### src/rtl/pin_router.sv
// Routes core pin groups to one of NUM_PORTS pad banks each, with per-group break-before-make gap and park.
// Outputs are combinational from registered state; define PIN_ROUTER_SYNC_EN for 2-flop pad input synchronisers.
module pin_router #(
  parameter int   NUM_GROUPS = 4,
  parameter int   GROUP_W    = 8,
  parameter int   NUM_PORTS  = 2,
  parameter int   GAP_CYCLES = 4,
  parameter int   RESET_SEL  = 0,
  parameter logic IDLE_IN    = 1'b1,
  localparam int  SELW       = (NUM_PORTS > 1) ? $clog2(NUM_PORTS) : 1,
  localparam int  N          = NUM_GROUPS * GROUP_W,
  localparam int  PW         = NUM_GROUPS * NUM_PORTS * GROUP_W
) (
  input  logic                       clk_cog,
  input  logic                       nres,
  input  logic [NUM_GROUPS*SELW-1:0] sel,
  input  logic [N-1:0]               pin_out,
  input  logic [N-1:0]               pin_dir,
  output logic [N-1:0]               pin_in,
  input  logic [PW-1:0]              port_in,
  output logic [PW-1:0]              port_out,
  output logic [PW-1:0]              port_oe,
  output logic [NUM_GROUPS-1:0]      busy
);

  localparam int CNTW = (GAP_CYCLES > 1) ? $clog2(GAP_CYCLES) : 1;
  localparam logic [CNTW-1:0] GAP_LAST = CNTW'(GAP_CYCLES - 1);
  localparam logic [SELW-1:0] SEL_RST  = SELW'(RESET_SEL);

  generate
    if (GAP_CYCLES < 1) begin : g_bad_gap
      $error("pin_router: GAP_CYCLES must be at least 1");
    end
    if (NUM_PORTS < 2) begin : g_bad_ports
      $error("pin_router: NUM_PORTS must be at least 2");
    end
  endgenerate

  typedef enum logic [1:0] {ST_ACTIVE, ST_GAP, ST_PARK} state_t;

  state_t                     r_state [NUM_GROUPS];
  logic [SELW-1:0]            r_cur   [NUM_GROUPS];
  logic [SELW-1:0]            r_tgt   [NUM_GROUPS];
  logic [CNTW-1:0]            r_cnt   [NUM_GROUPS];
  logic [NUM_GROUPS*SELW-1:0] r_sel_q;
  logic [NUM_GROUPS-1:0]      r_busy;

  logic [SELW-1:0]       w_req    [NUM_GROUPS];
  logic [NUM_GROUPS-1:0] w_req_ok;
  logic [PW-1:0]         w_src;
  logic [N-1:0]          w_ext;

  always_comb begin
    w_req_ok = '0;
    for (int g = 0; g < NUM_GROUPS; g++) begin
      w_req[g]    = r_sel_q[g*SELW +: SELW];
      w_req_ok[g] = (int'(w_req[g]) < NUM_PORTS);
    end
  end

  // busy is registered alongside the state so it never glitches on decode
  always_ff @(posedge clk_cog) begin
    if (!nres) begin
      r_sel_q <= {NUM_GROUPS{SEL_RST}};
      r_busy  <= '0;
      for (int g = 0; g < NUM_GROUPS; g++) begin
        r_state[g] <= ST_ACTIVE;
        r_cur[g]   <= SEL_RST;
        r_tgt[g]   <= SEL_RST;
        r_cnt[g]   <= '0;
      end
    end else begin
      r_sel_q <= sel;
      for (int g = 0; g < NUM_GROUPS; g++) begin
        case (r_state[g])
          ST_ACTIVE: begin
            if (w_req[g] != r_cur[g]) begin
              r_busy[g] <= 1'b1;
              if (w_req_ok[g]) begin
                r_state[g] <= ST_GAP;
                r_tgt[g]   <= w_req[g];
                r_cnt[g]   <= GAP_LAST;
              end else begin
                r_state[g] <= ST_PARK;
              end
            end
          end
          ST_GAP: begin
            if (w_req[g] != r_tgt[g]) begin
              if (w_req_ok[g]) begin
                r_tgt[g] <= w_req[g];
                r_cnt[g] <= GAP_LAST;
              end else begin
                r_state[g] <= ST_PARK;
              end
            end else if (r_cnt[g] == '0) begin
              r_state[g] <= ST_ACTIVE;
              r_cur[g]   <= r_tgt[g];
              r_busy[g]  <= 1'b0;
            end else begin
              r_cnt[g] <= r_cnt[g] - CNTW'(1);
            end
          end
          ST_PARK: begin
            // leaving park always goes through a full gap
            if (w_req_ok[g]) begin
              r_state[g] <= ST_GAP;
              r_tgt[g]   <= w_req[g];
              r_cnt[g]   <= GAP_LAST;
            end
          end
          default: begin
            r_state[g] <= ST_PARK;
            r_busy[g]  <= 1'b1;
          end
        endcase
      end
    end
  end

`ifdef PIN_ROUTER_SYNC_EN
  logic [PW-1:0] r_sync1;
  logic [PW-1:0] r_sync2;

  always_ff @(posedge clk_cog) begin
    if (!nres) begin
      r_sync1 <= {PW{IDLE_IN}};
      r_sync2 <= {PW{IDLE_IN}};
    end else begin
      r_sync1 <= port_in;
      r_sync2 <= r_sync1;
    end
  end

  assign w_src = r_sync2;
`else
  assign w_src = port_in;
`endif

  always_comb begin
    port_out = '0;
    port_oe  = '0;
    w_ext    = {N{IDLE_IN}};
    for (int g = 0; g < NUM_GROUPS; g++) begin
      for (int p = 0; p < NUM_PORTS; p++) begin
        if (r_state[g] == ST_ACTIVE && r_cur[g] == SELW'(p)) begin
          port_out[(g*NUM_PORTS+p)*GROUP_W +: GROUP_W] = pin_out[g*GROUP_W +: GROUP_W];
          port_oe [(g*NUM_PORTS+p)*GROUP_W +: GROUP_W] = pin_dir[g*GROUP_W +: GROUP_W];
          w_ext[g*GROUP_W +: GROUP_W] = w_src[(g*NUM_PORTS+p)*GROUP_W +: GROUP_W];
        end
      end
    end
  end

  // output bits read back the core's own drive value instead of the pad
  assign pin_in = (pin_dir & pin_out) | (~pin_dir & w_ext);
  assign busy   = r_busy;

endmodule
### config.mk
export PLATFORM = asap7
export DESIGN_NAME = pin_router
export DESIGN_NICKNAME = d
export VERILOG_FILES = /design/src/rtl/pin_router.sv
export SDC_FILE = /design/constraint.sdc
export NUM_CORES = 1
export LEC_CHECK = 0
export CORE_ASPECT_RATIO = 1.5
export CORE_MARGIN = 1
export CORE_UTILIZATION = 60
export CORNER = WC
export CTS_CLUSTER_SIZE = 20
export DETAILED_ROUTE_END_ITERATION = 7
export DONT_BUFFER_PORTS = 1
export GPL_ROUTABILITY_DRIVEN = 0
export MAX_ROUTING_LAYER = M5
export PLACE_DENSITY = 0.76
export SYNTH_ARGS = -nofsm -noshare
export SYNTH_HDL_FRONTEND = slang
export SYNTH_SLANG_ARGS = --single-unit
export TNS_END_PERCENT = 10
### constraint.sdc
# times in ps, capacitances in fF
create_clock -name clk_cog -period 935 [get_ports clk_cog]
set_input_delay 93.5 -clock clk_cog [delete_from_list [all_inputs] [get_ports clk_cog]]
set_output_delay 93.5 -clock clk_cog [all_outputs]
set_load 1 [all_outputs]
# Yosys cells after proc, flatten, opt, wreduce, memory -nomap -nowiden
# Memories as Yosys holds them, arrays and structs flattened.
# Cells that the tools add are included.
# word_totals
reg_bits	8
ramBits	24
in_bits	134
output_inout_bits	164
wordCells	310
n_memories	4
# memory_table
memory	depth	word_bits	read_ports	rd_ports_with_merged_regs	wr	line	source
r_cnt	4	2	4	0	4	44	logic [CNTW-1:0] r_cnt [NUM_GROUPS];
r_state	4	2	4	0	4	41	state_t r_state [NUM_GROUPS];
r_cur	4	1	4	0	4	42	logic [SELW-1:0] r_cur [NUM_GROUPS];
r_tgt	4	1	4	0	4	43	logic [SELW-1:0] r_tgt [NUM_GROUPS];
# op_classes
add_sub_neg	4
eq_ne	28
muxes	185
bitwise	60
reduce_logical	24
# ops
cell	n
$mux W8	24
$mux W1	125
$and A32 B32 Y32	2
$mux W2	32
$or A1 B1 Y1	48
$not A32 Y32	1
$or A32 B32 Y32	1
$ne A2 B2 Y1 const B	12
$logic_not A2 Y1	8
$reduce_and A4 Y1	4
$pmux W1 S3	4
$reduce_or A3 Y1	4
$eq A2 B1 Y1 const B	4
$eq A2 B2 Y1 const B	4
$logic_and A1 B1 Y1	8
$ne A1 B1 Y1	8
$not A1 Y1	8
$sub A2 B1 Y2 const B	4

# Longest topological paths before layout
# Gate-level depths: netlist of run 1.
# An unclocked memory read counts as a cell.
# logic_depth
ltp_word	10
ltp_mapped	6
mapped_depth_nobuf	4

# Worst setup path before layout of run 1
# No wires, ideal clock.
# synth_timing
path_type	register to output
from	memory r_state[3][0] (netlist bit)
to	output pin_in[27]
arrival_time_ps	305.1
required_time_ps	841.5
path_slack_ps	536.4
path_stages_with_launch	5
path_buffers	1
path_cell_list	DFFHQNx1 -> AND3x1 -> BUFx2 -> AOI221x1 -> AO21x1
# synth_rtl
element	line	source
from (decl)	41	
to (decl)	19	output logic [N-1:0] pin_in,

==> key figures, run 1 <==
Floorplanning
  • Die height: 13.1 um
  • Die Wd: 9.38 um
  • Boundary Pins: 298
  • Rows: 40
  • Die footprint: 123 um^2
  • Initial Util: 61.8%
  • Core Area: 79.3 um^2

Global route
  • Vias in the first global route: 3910
  • M2 usage: 21.7%
  • Most Used Layer, Global Route: M3
  • Global Route M3 Usage: 22.2%
  • Routing usage on M4: 8.45%
  • Total GRT Usage: 15.1%
  • GR Overflow Total: 0
  • First-pass GRT wire length: 1860 um
  • Largest net degree at the start of global routing: 34

Critical path
  • Worst r2r src: r_state[0][0]
  • Worst Setup End Kind: output port
  • Crit path max fanout: 24
  • WS Path Type: flip-flop to output port
  • CP Launch Type: flip-flop
  • WP data required: 842 ps
  • Worst setup startpoint: r_state[1][0]
  • Worst EP arrival: 482 ps
  • Critical Path Sink: pin_in[14]
  • Reg2reg path depth: 4
  • R2r setup slk: 573 ps
  • RR Endpoint: r_cnt[0][1]

Power
  • Lkg Pwr: 556 nW
  • PD cells: 2000 mW/mm^2
  • Sw Ratio: 33.7%
  • Pint: 0.0660 mW
  • Clock power frac: 20.4%
  • Comb pwr share: 40.3%
  • VDD IR max: 0.730 mV
  • NetSw: 0.0339 mW
  • Reg power frac: 39.3%

STA
  • Final Hold Viols: 0
  • Endpoints failing setup: 0
  • Layout Skew: 4.10 ps
  • Slew margin rel.: 16.7%
  • RSZ-0062 raised after global routing: no
  • Worst Max-Slew Pin Slew: 266 ps
  • Maximum clock rate: 1740 MHz
  • Final period util: 61.5%
  • Sum Neg Setup Slack: 0 ps
  • Min Clock Period, post-route: 575 ps
  • Slew Viols, Final: 0

Drt
  • M3 WL: 527 um
  • Drt first pass iters: 4
  • M4 routed WL: 252 um
  • Routed WL per cell: 2.42 um
  • Final WL: 1280 um
  • Initial DRC Count: 77
  • Vias per std cell: 7.63
  • M2 WL: 373 um
  • ANT nets after route: 0
  • Vias post-DR: 4013
  • DR DRC count: 0

Cells and area
  • P&R area growth vs syn: 2.20%
  • Commonest cells after routing, fill and taps aside: AND2x2 (96), INVx1 (93), AND3x1 (60), AO21x1 (45)
  • Nets@finish: 580
  • Diodes inserted: 0
  • Layout cell share with drive strength beyond 1: 31.4%
  • Commonest non-fill, non-tap cell in the layout: AND2x2
  • Final Cell Area: 50.1 um^2

Outcome
  • Status: completed

Synth
  • Mapped Area: 49.0 um^2
  • Synth Area per Inst: 0.105 um^2
  • Post-synthesis cell count: 465
  • Asr flop ratio synth: 0%
  • Post-synthesis cell type count: 29
  • Synthesized flop and latch total: 32
  • Synth warn: 1
  • Top_reg_cell synth: DFFHQNx1
  • Syn nets: 599
  • Register area share after synthesis: 19.0%

CTS
  • Root buf cell: BUFx4
  • Deepest clock path buffer count: 2
  • CTS tree: built
  • # hold bufs at CTS: 0
  • Clock Sinks: 32
  • Clk slew on worst S/H paths: 30 ps
  • Post-CTS sizing: 0
  • Setup bufs post-CTS: 0
  • Clock Latency Late Sink: 77 ps
  • CTS Buf Count: 5
  • H-tree level count: 2

Place
  • DP HPWL: 1090 um
  • IO Port Bufs: 0
  • DP Area: 49.4 um^2

Run
  • Max Cap Violations: 0

Min path
  • Hold WC Path Type: primary input to flip-flop
[power groups by stage]
stage | registers [mW] | logic [mW] | clock network (mW)
floorplan | 0.0397 | 0.0393 | 0
global placement | 0.0405 | 0.0401 | 0
detailed placement | 0.0406 | 0.0405 | 0
CTS | 0.0395 | 0.0406 | 0.0209
global route | 0.0397 | 0.0424 | 0.0218
finish | 0.0395 | 0.0405 | 0.0205
[how the worst min path moves through the flow]
stage,start,endpoint,slack [ps],depth (start not counted)
global placement,busy[2],busy[2],99,2
global route,sel[2],r_sel_q[2],14,1
detailed placement,busy[2],busy[2],102,2
floorplan,busy[2],busy[2],95,2
CTS,nres,r_state[2][1],16,1
finish,nres,r_tgt[1],18,1
[layer usage]
metal / vias to the layer above / part of all wire, %
M7: - / 0
M6: 0 / 0
M5: 0 / 9.6
M4: 134 / 20
M3: 423 / 41
M2: 1939 / 29
M1: 1517 / -
[kinds of logic (layout without fill, tap and decap cells)]
kind of cell | count (synthesis) | after routing | synth area share (%)
AOI/OAI and AO/OA | 113 | 113 | 30.7
xor gates and xnor gates | 11 | 11 | 3.60
buffers and inverters | 121 | 102 | 12.6
DFF | 32 | 32 | 19.0
and+or+nand+nor | 188 | 188 | 34.1
[critical path: stages, from the launching register on]
cell      delay [ps]
DFFHQNx1         121
AND3x1           161
AOI221x1          69
AO21x1            49
[area by class of cell]
class | instances | area [um^2]
multi-input cells | 312 | 33.5
flip-flops and latches | 32 | 9.33
fillers | 430 | 29.2
clock buffers | 7 | 0.744
well taps | 80 | 2.33
inverters | 94 | 4.13
repair buffers | 1 | 0.0729
[state kept, by name (all words and copies together), names as in the netlist]
name / count
r_state: 8
busy: 4
r_cnt: 8
r_cur: 4
r_sel_q: 4
r_tgt: 4
[stage by stage]
step           hold WS (ps)  utilization [%]  total power, mW  setup WS [ps]  std cells
6_report               17.6             63.2            0.100            360        526
5_1_grt                14.1             63.2            0.104            343        526
4_1_cts                16.0             63.2            0.101            366        526
3_5_place_dp            102             62.2           0.0811            455        519
3_3_place_gp           99.1             62.2           0.0806            462        519
2_1_floorplan          95.0                -           0.0790            536        465
[cells in the mapped netlist, types with 2 or more instances]
| library cell | n | share of area, % |
|---|---|---|
| DFFHQNx1 | 32 | 19 |
| OA31x2 | 2 | 0.89 |
| AND3x1 | 60 | 11 |
| AOI221x1 | 32 | 13 |
| OR3x1 | 4 | 0.71 |
| BUFx2 | 24 | 3.6 |
| XOR2x2 | 5 | 1.6 |
| OAI21x1 | 5 | 1.2 |
| NAND2x1 | 10 | 1.8 |
| NOR3x1 | 2 | 0.65 |
| OR4x1 | 5 | 1.0 |
| AO221x1 | 2 | 0.59 |
| AO22x1 | 4 | 1.1 |
| AOI21x1 | 2 | 0.48 |
| OA21x2 | 7 | 1.5 |
| INVx1 | 93 | 8.3 |
| AND4x1 | 3 | 0.62 |
| OA211x2 | 10 | 2.4 |
| BUFx3 | 2 | 0.36 |
| OA22x2 | 2 | 0.59 |
| AND2x2 | 96 | 17 |
| OR2x2 | 3 | 0.54 |
| NOR2x1 | 5 | 0.89 |
| XNOR2x2 | 6 | 2.0 |
| AO21x1 | 45 | 8.0 |
Note: power is estimated with default switching activity, not from simulation.
==> run 2, diff against run 1 <==
Settings changed: ABC_AREA set to 1.
Clock period 935 ps to 583 ps, I/O delays scaled along.
==> key figures, run 2 <==
Cells and area
  • Nets@finish: 641 (was 580)
  • Register Area: 9.33 um^2 (unchanged)
  • Commonest cells after routing, fill and taps aside: AND2x2 (101), INVx1 (73), AND3x1 (61), NAND2x1 (40), DFFHQNx1 (32) (was AND2x2 (96), INVx1 (93), AND3x1 (60), AO21x1 (45))
  • Fillers: 489 (was 430)
  • Final Cell Area: 54.6 um^2 (was 50.1 um^2)
  • Commonest non-fill, non-tap cell in the layout: AND2x2 (unchanged)
  • Regs by FF count: r_cnt x8, r_state x8 (unchanged)
  • P&R area growth vs syn: 2.99% (was 2.20%)
  • Multi-input logic area: 37.7 um^2 (was 33.5 um^2)
  • Layout cell share with drive strength beyond 1: 35.3% (was 31.4%)
  • Diodes inserted: 0 (unchanged)

Synth
  • Syn nets: 651 (was 599)
  • Top_reg_cell synth: DFFHQNx1 (unchanged)
  • Synthesized flop and latch total: 32 (unchanged)
  • Cell taking the most area after synthesis: DFFHQNx1 (unchanged)
  • Synth Area per Inst: 0.103 um^2 (was 0.105 um^2)
  • Mapped Area: 53.1 um^2 (was 49.0 um^2)
  • Post-synthesis cell type count: 32 (was 29)
  • Commonest cells post-synth: AND2x2 (101), INVx1 (73), AND3x1 (61) (was AND2x2 (96), INVx1 (93), AND3x1 (60))
  • Post-synthesis cell count: 517 (was 465)
  • Asr flop ratio synth: 0% (unchanged)
  • Count leader, synth: AND2x2 (unchanged)
  • Yosys top cell area share: 17.6% (was 19.0%)
  • Top cells by area, synth: DFFHQNx1 (18%), AND2x2 (17%), AND3x1 (10%) (was DFFHQNx1 (19%), AND2x2 (17%), AOI221x1 (13%))
  • Register area share after synthesis: 17.6% (was 19.0%)
  • Synth warn: 1 (unchanged)

Outcome
  • Status: completed (unchanged)

Drt
  • Routed WL per cell: 2.25 um (was 2.42 um)
  • Final WL: 1330 um (was 1280 um)
  • ANT nets after route: 0 (unchanged)
  • Initial DRC Count: 139 (was 77)
  • Vias post-DR: 4213 (was 4013)
  • Vias per std cell: 7.13 (was 7.63)
  • Drt first pass iters: 4 (unchanged)
  • DR DRC count: 0 (unchanged)

Place
  • IO Port Bufs: 0 (unchanged)
  • DP Area: 53.5 um^2 (was 49.4 um^2)
  • DP HPWL: 1160 um (was 1090 um)

Min path
  • Hold WC Path Type: primary input to flip-flop (unchanged)
  • Worst Hold Depth: 2 (was 1)

Floorplanning
  • Die height: 13.5 um (was 13.1 um)
  • Initial Util: 61.4% (was 61.8%)
  • Rows: 42 (was 40)
  • Die Wd: 9.68 um (was 9.38 um)
  • Boundary Pins: 298 (unchanged)
  • Core Area: 86.3 um^2 (was 79.3 um^2)
  • Die footprint: 131 um^2 (was 123 um^2)

Global route
  • Largest net degree at the start of global routing: 35 (was 34)
  • GR Overflow Total: 0 (unchanged)
  • First-pass GRT wire length: 1970 um (was 1860 um)
  • Total GRT Usage: 15.1% (about the same)
  • Vias in the first global route: 4149 (was 3910)

CTS
  • Clock Sinks: 32 (unchanged)
  • CTS tree: built (unchanged)
  • Post-CTS sizing: 0 (unchanged)
  • H-tree level count: 2 (unchanged)
  • Clock Latency Late Sink: 78 ps (was 77 ps)
  • Deepest clock path buffer count: 2 (unchanged)
  • # hold bufs at CTS: 5 (was 0)
  • Clk slew on worst S/H paths: 29 ps (was 30 ps)
  • Root buf cell: BUFx4 (unchanged)
  • CTS Buf Count: 5 (unchanged)
  • Setup bufs post-CTS: 0 (unchanged)

STA
  • RSZ-0062 raised after global routing: no (unchanged)
  • Maximum clock rate: 1970 MHz
  • Min Clock Period, post-route: 507 ps
  • Slew margin rel.: 34.4% (was 16.7%)
  • Slew Viols, Final: 0 (unchanged)
  • Final Hold Viols: 0 (unchanged)
  • Layout Skew: 4.52 ps (was 4.10 ps)
  • Endpoints failing setup: 0 (unchanged)
  • Worst Max-Slew Pin Slew: 210 ps (was 266 ps)
  • Sum Neg Setup Slack: 0 ps (unchanged)
  • Final period util: 87.0%

Critical path
  • CP Launch Type: flip-flop (unchanged)
  • Worst EP arrival: 449 ps (was 482 ps)
  • WP data required: 525 ps (was 842 ps)
  • Reg2reg path depth: 5 (was 4)
  • WS Path Type: flip-flop to output port (unchanged)
  • Crit path max fanout: 17 (was 24)
  • Worst Setup End Kind: output port (unchanged)

Power
  • VDD IR max: 1.09 mV (was 0.730 mV)
  • Clock power frac: 22.5% (was 20.4%)
  • PD cells: 2870 mW/mm^2 (was 2000 mW/mm^2)
  • NetSw: 0.0516 mW (was 0.0339 mW)
  • Pint: 0.104 mW (was 0.0660 mW)
  • Lkg Pwr: 673 nW (was 556 nW)
  • Reg power frac: 38.9% (was 39.3%)
  • Sw Ratio: 32.9% (was 33.7%)
  • Comb pwr share: 38.5% (was 40.3%)

Run
  • Max Cap Violations: 0 (unchanged)
run 2: changes by cell type after synthesis, sizes merged, moves of 7 or more:
| cell | delta |
|---|---|
| NAND2 | +33 |
| AOI221 | -32 |
| AO22 | +20 |
| OAI21 | +20 |
| NOR2 | +18 |
| AOI21 | +15 |
| AO21 | -13 |
| INV | -11 |
| OA211 | -10 |
| OA21 | +9 |
| OR3 | +7 |
run 2: final timing paths:
path	startpoint	to	slack, ps
worst max-delay path	r_state[1][0]	pin_in[15]	76
worst min register to register	busy[3]	busy[3]	80
worst min-delay path	nres	r_cnt[3][1]	2
worst max register to register	r_cur[2]	r_cnt[2][1]	213
run 2: power by group through the flow:
stage                     Clock [mW]  Combinational [mW]  Sequential (mW)
after floorplan                    0              0.0573           0.0624
after global placement             0              0.0593           0.0628
after detailed placement           0              0.0597           0.0629
after CTS                     0.0358              0.0608           0.0611
after global routing          0.0374              0.0636           0.0614
final                         0.0353              0.0604           0.0610
run 2: worst max-delay path: stages, from the launching register on:
cell and delay, ps:
DFFHQNx1 109, NAND2x1 29, NOR2x1 84, INVx2 58, OA21x2 46, AO22x2 43
run 2: layer usage:
layer	wire length (um)	vias to the layer above	track usage, %	part of all wire [%]
M1	-	1641	-	-
M2	364	2027	19.9	27
M3	575	420	23.2	43
M4	273	125	8.33	21
M5	114	0	5.71	8.6
M6	0	0	-	0
M7	0	-	-	0
run 2: logic make-up after synthesis:
| logic type | synth area share [%] |
|---|---|
| XOR/XNOR | 2.75 |
| AND/OR/NAND/NOR | 44.1 |
| buffers and inverters | 11.4 |
| flip-flops | 17.6 |
| AO/OA/AOI/OAI | 24.2 |
run 2: per-stage QoR:
step / power [mW] / hold slack, ps / setup WS [ps] / utilization, % / instances
floorplan: 0.120 / 67.9 / 232 / - / 517
global placement: 0.122 / 66.4 / 172 / 62.0 / 579
detailed placement: 0.123 / 66.8 / 163 / 62.0 / 579
CTS: 0.158 / 1.09 / 74.4 / 63.3 / 591
global route: 0.162 / 0.363 / 56.8 / 63.3 / 591
finish: 0.157 / 2.10 / 75.8 / 63.3 / 591
run 2: area by class of cell:
class,instances,share of cell area (%)
flip-flops and latches,32,17.1
inverters,83,6.99
multi-input cells,377,68.9
clock buffers,7,1.44
well taps,84,4.48
repair buffers,8,1.07
==> run 3, diff against run 2 <==
Settings changed: CORE_UTILIZATION 60 to 30, PLACE_DENSITY 0.76 to 0.47.
==> key figures, run 3 (synthesized netlist as in run 2, its figures left out) <==
Cells and area
  • Diodes inserted: 0 (unchanged)
  • Commonest cells after routing, fill and taps aside: AND2x2 (101), INVx1 (73), AND3x1 (61), NAND2x1 (40), DFFHQNx1 (32) (unchanged)
  • Commonest non-fill, non-tap cell in the layout: AND2x2 (unchanged)
  • Final std cells w/o fill: 629 (was 591)
  • Fillers: 850 (was 489)
  • Fin util: 32.0% (was 63.3%)
  • P&R area growth vs syn: 5.58% (was 2.99%)
  • Final Cell Area: 56.0 um^2 (was 54.6 um^2)
  • Regs by FF count: r_cnt x8, r_state x8 (unchanged)
  • Nets@finish: 642 (was 641)
  • Layout cell share with drive strength beyond 1: 35.6% (was 35.3%)

Critical path
  • CP peak stage delay: 108 ps (was 109 ps)
  • RR Endpoint: r_cnt[0][1] (was r_cnt[2][1])
  • Crit path max fanout: 17 (unchanged)
  • WP buf/inv: 1 (unchanged)
  • WP data required: 525 ps (about the same)
  • Worst Setup End Kind: output port (unchanged)
  • Worst EP arrival: 458 ps (was 449 ps)
  • Crit-path leading delay family: simple AND/OR/NAND/NOR gates (unchanged)
  • WS Path Type: flip-flop to output port (unchanged)
  • Reg2reg path depth: 6 (was 5)
  • R2r setup slk: 194 ps (was 213 ps)
  • CP cell instances: NAND2x1 -> NOR2x1 -> INVx2 -> OA21x2 -> AO22x2 (unchanged)
  • CP Launch Type: flip-flop (unchanged)
  • Critical-path top delay cell: DFFHQNx1 (unchanged)
  • Worst r2r src: r_cur[0] (was r_cur[2])
  • Crit. path cell count: 5 (unchanged)

Floorplanning
  • Initial Util: 30.3% (was 61.4%)
  • Core Area: 175 um^2 (was 86.3 um^2)
  • Boundary Pins: 298 (unchanged)
  • Die footprint: 235 um^2 (was 131 um^2)
  • Die height: 18.3 um (was 13.5 um)
  • Die Wd: 12.9 um (was 9.68 um)
  • Rows: 60 (was 42)

Drt
  • Vias post-DR: 4229 (was 4213)
  • Drt first pass iters: 4 (unchanged)
  • ANT nets after route: 0 (unchanged)
  • M4 routed WL: 220 um (was 273 um)
  • DR DRC count: 0 (unchanged)
  • Routed WL per cell: 2.19 um (was 2.25 um)
  • Initial DRC Count: 90 (was 139)
  • Vias per std cell: 6.72 (was 7.13)
  • M3 WL: 588 um (was 575 um)
  • Final WL: 1380 um (was 1330 um)
  • M2 WL: 442 um (was 364 um)

STA
  • Slew Viols, Final: 0 (unchanged)
  • Final period util: 88.5% (was 87.0%)
  • Min Hold Slack: 5.19 ps (was 2.10 ps)
  • Endpoints failing setup: 0 (unchanged)
  • Worst Max-Slew Pin Slew: 208 ps (was 210 ps)
  • PnR worst setup slack: 67.1 ps (was 75.8 ps)
  • Final Hold Viols: 0 (unchanged)
  • Maximum clock rate: 1940 MHz (was 1970 MHz)
  • Sum Neg Setup Slack: 0 ps (unchanged)
  • RSZ-0062 raised after global routing: no (unchanged)
  • Min Clock Period, post-route: 516 ps (was 507 ps)
  • Layout Skew: 5.35 ps (was 4.52 ps)
  • Slew margin rel.: 35.1% (was 34.4%)

CTS
  • Clock Latency Late Sink: 80 ps (was 78 ps)
  • H-tree level count: 2 (unchanged)
  • Clk slew on worst S/H paths: 33 ps (was 29 ps)
  • Root buf cell: BUFx4 (unchanged)
  • Clock Sinks: 32 (unchanged)
  • Post-CTS sizing: 0 (unchanged)
  • CTS tree: built (unchanged)
  • Deepest clock path buffer count: 2 (unchanged)
  • CTS Buf Count: 5 (unchanged)

Global route
  • Vias in the first global route: 4256 (was 4149)
  • First-pass GRT wire length: 2090 um (was 1970 um)
  • Total GRT Usage: 8.66% (was 15.1%)
  • Largest net degree at the start of global routing: 35 (unchanged)
  • GR Overflow Total: 0 (unchanged)

Place
  • IO Port Bufs: 0 (unchanged)
  • DP Area: 54.6 um^2 (was 53.5 um^2)
  • Placed cells: 616 (was 579)
  • Setup Slack @ Placement: 158 ps (was 163 ps)
  • DP HPWL: 1160 um (about the same)

Outcome
  • Status: completed (unchanged)

Power
  • VDD IR max: 0.922 mV (was 1.09 mV)
  • PD cells: 2960 mW/mm^2 (was 2870 mW/mm^2)
  • Lkg Pwr: 679 nW (was 673 nW)
  • Power Total: 0.166 mW (was 0.157 mW)

Run
  • Max Cap Violations: 0 (unchanged)

Min path
  • Worst Hold End: r_sel_q[2] (was r_cnt[3][1])
  • Worst Hold Depth: 2 (unchanged)
  • Hold WC Path Type: primary input to flip-flop (unchanged)
  • Hold Startpoint: sel[2] (was nres)
-- run 3: per-layer routing --
metal	track usage, %	vias to the layer above	share of wire, %
M5	3.67	0	9.3
M2	12.8	2048	32
M6	-	0	0
M3	12.4	402	43
M7	-	-	0
M4	4.11	135	16
M1	-	1644	-
-- run 3: timing repair --
item	in CTS	in global routing
setup buffers	0	0
hold buffers	5	0
hold endpoints to repair	19	0
-- run 3: worst max-delay path by stage --
stage / startpoint / end / slack [ps]
2_1_floorplan: r_state[1][0] / port_oe[20] / 232
3_3_place_gp: r_state[1][0] / pin_in[11] / 170
3_5_place_dp: r_state[1][0] / pin_in[11] / 158
4_1_cts: r_state[1][0] / pin_in[11] / 66
5_1_grt: r_state[1][0] / pin_in[11] / 41
6_report: r_state[1][0] / pin_in[11] / 67
-- run 3: worst reg2reg max path, stage delays in order (launching register included) --
cell      delay (ps)
DFFHQNx1         103
BUFx2             76
XOR2x2            73
NAND2x1           19
AOI21x1           42
NOR2x2            36
AOI21x1           21
-- run 3: final cells by class --
cell class / instances / area [um^2] / area share (%)
clock buffer: 8 / 1.04 / 1.85
inverter: 83 / 3.82 / 6.82
multi-input combinational: 377 / 37.7 / 67.3
sequential: 32 / 9.33 / 16.7
tap: 120 / 3.50 / 6.25
timing repair buffer: 9 / 0.656 / 1.17
-- run 3: power breakdown --
group          internal, mW  total (mW)  leakage [nW]  switching [mW]
combinational        0.0284      0.0605           574          0.0316
clock                0.0257      0.0443          18.6          0.0185
sequential           0.0571      0.0610          86.7         0.00383
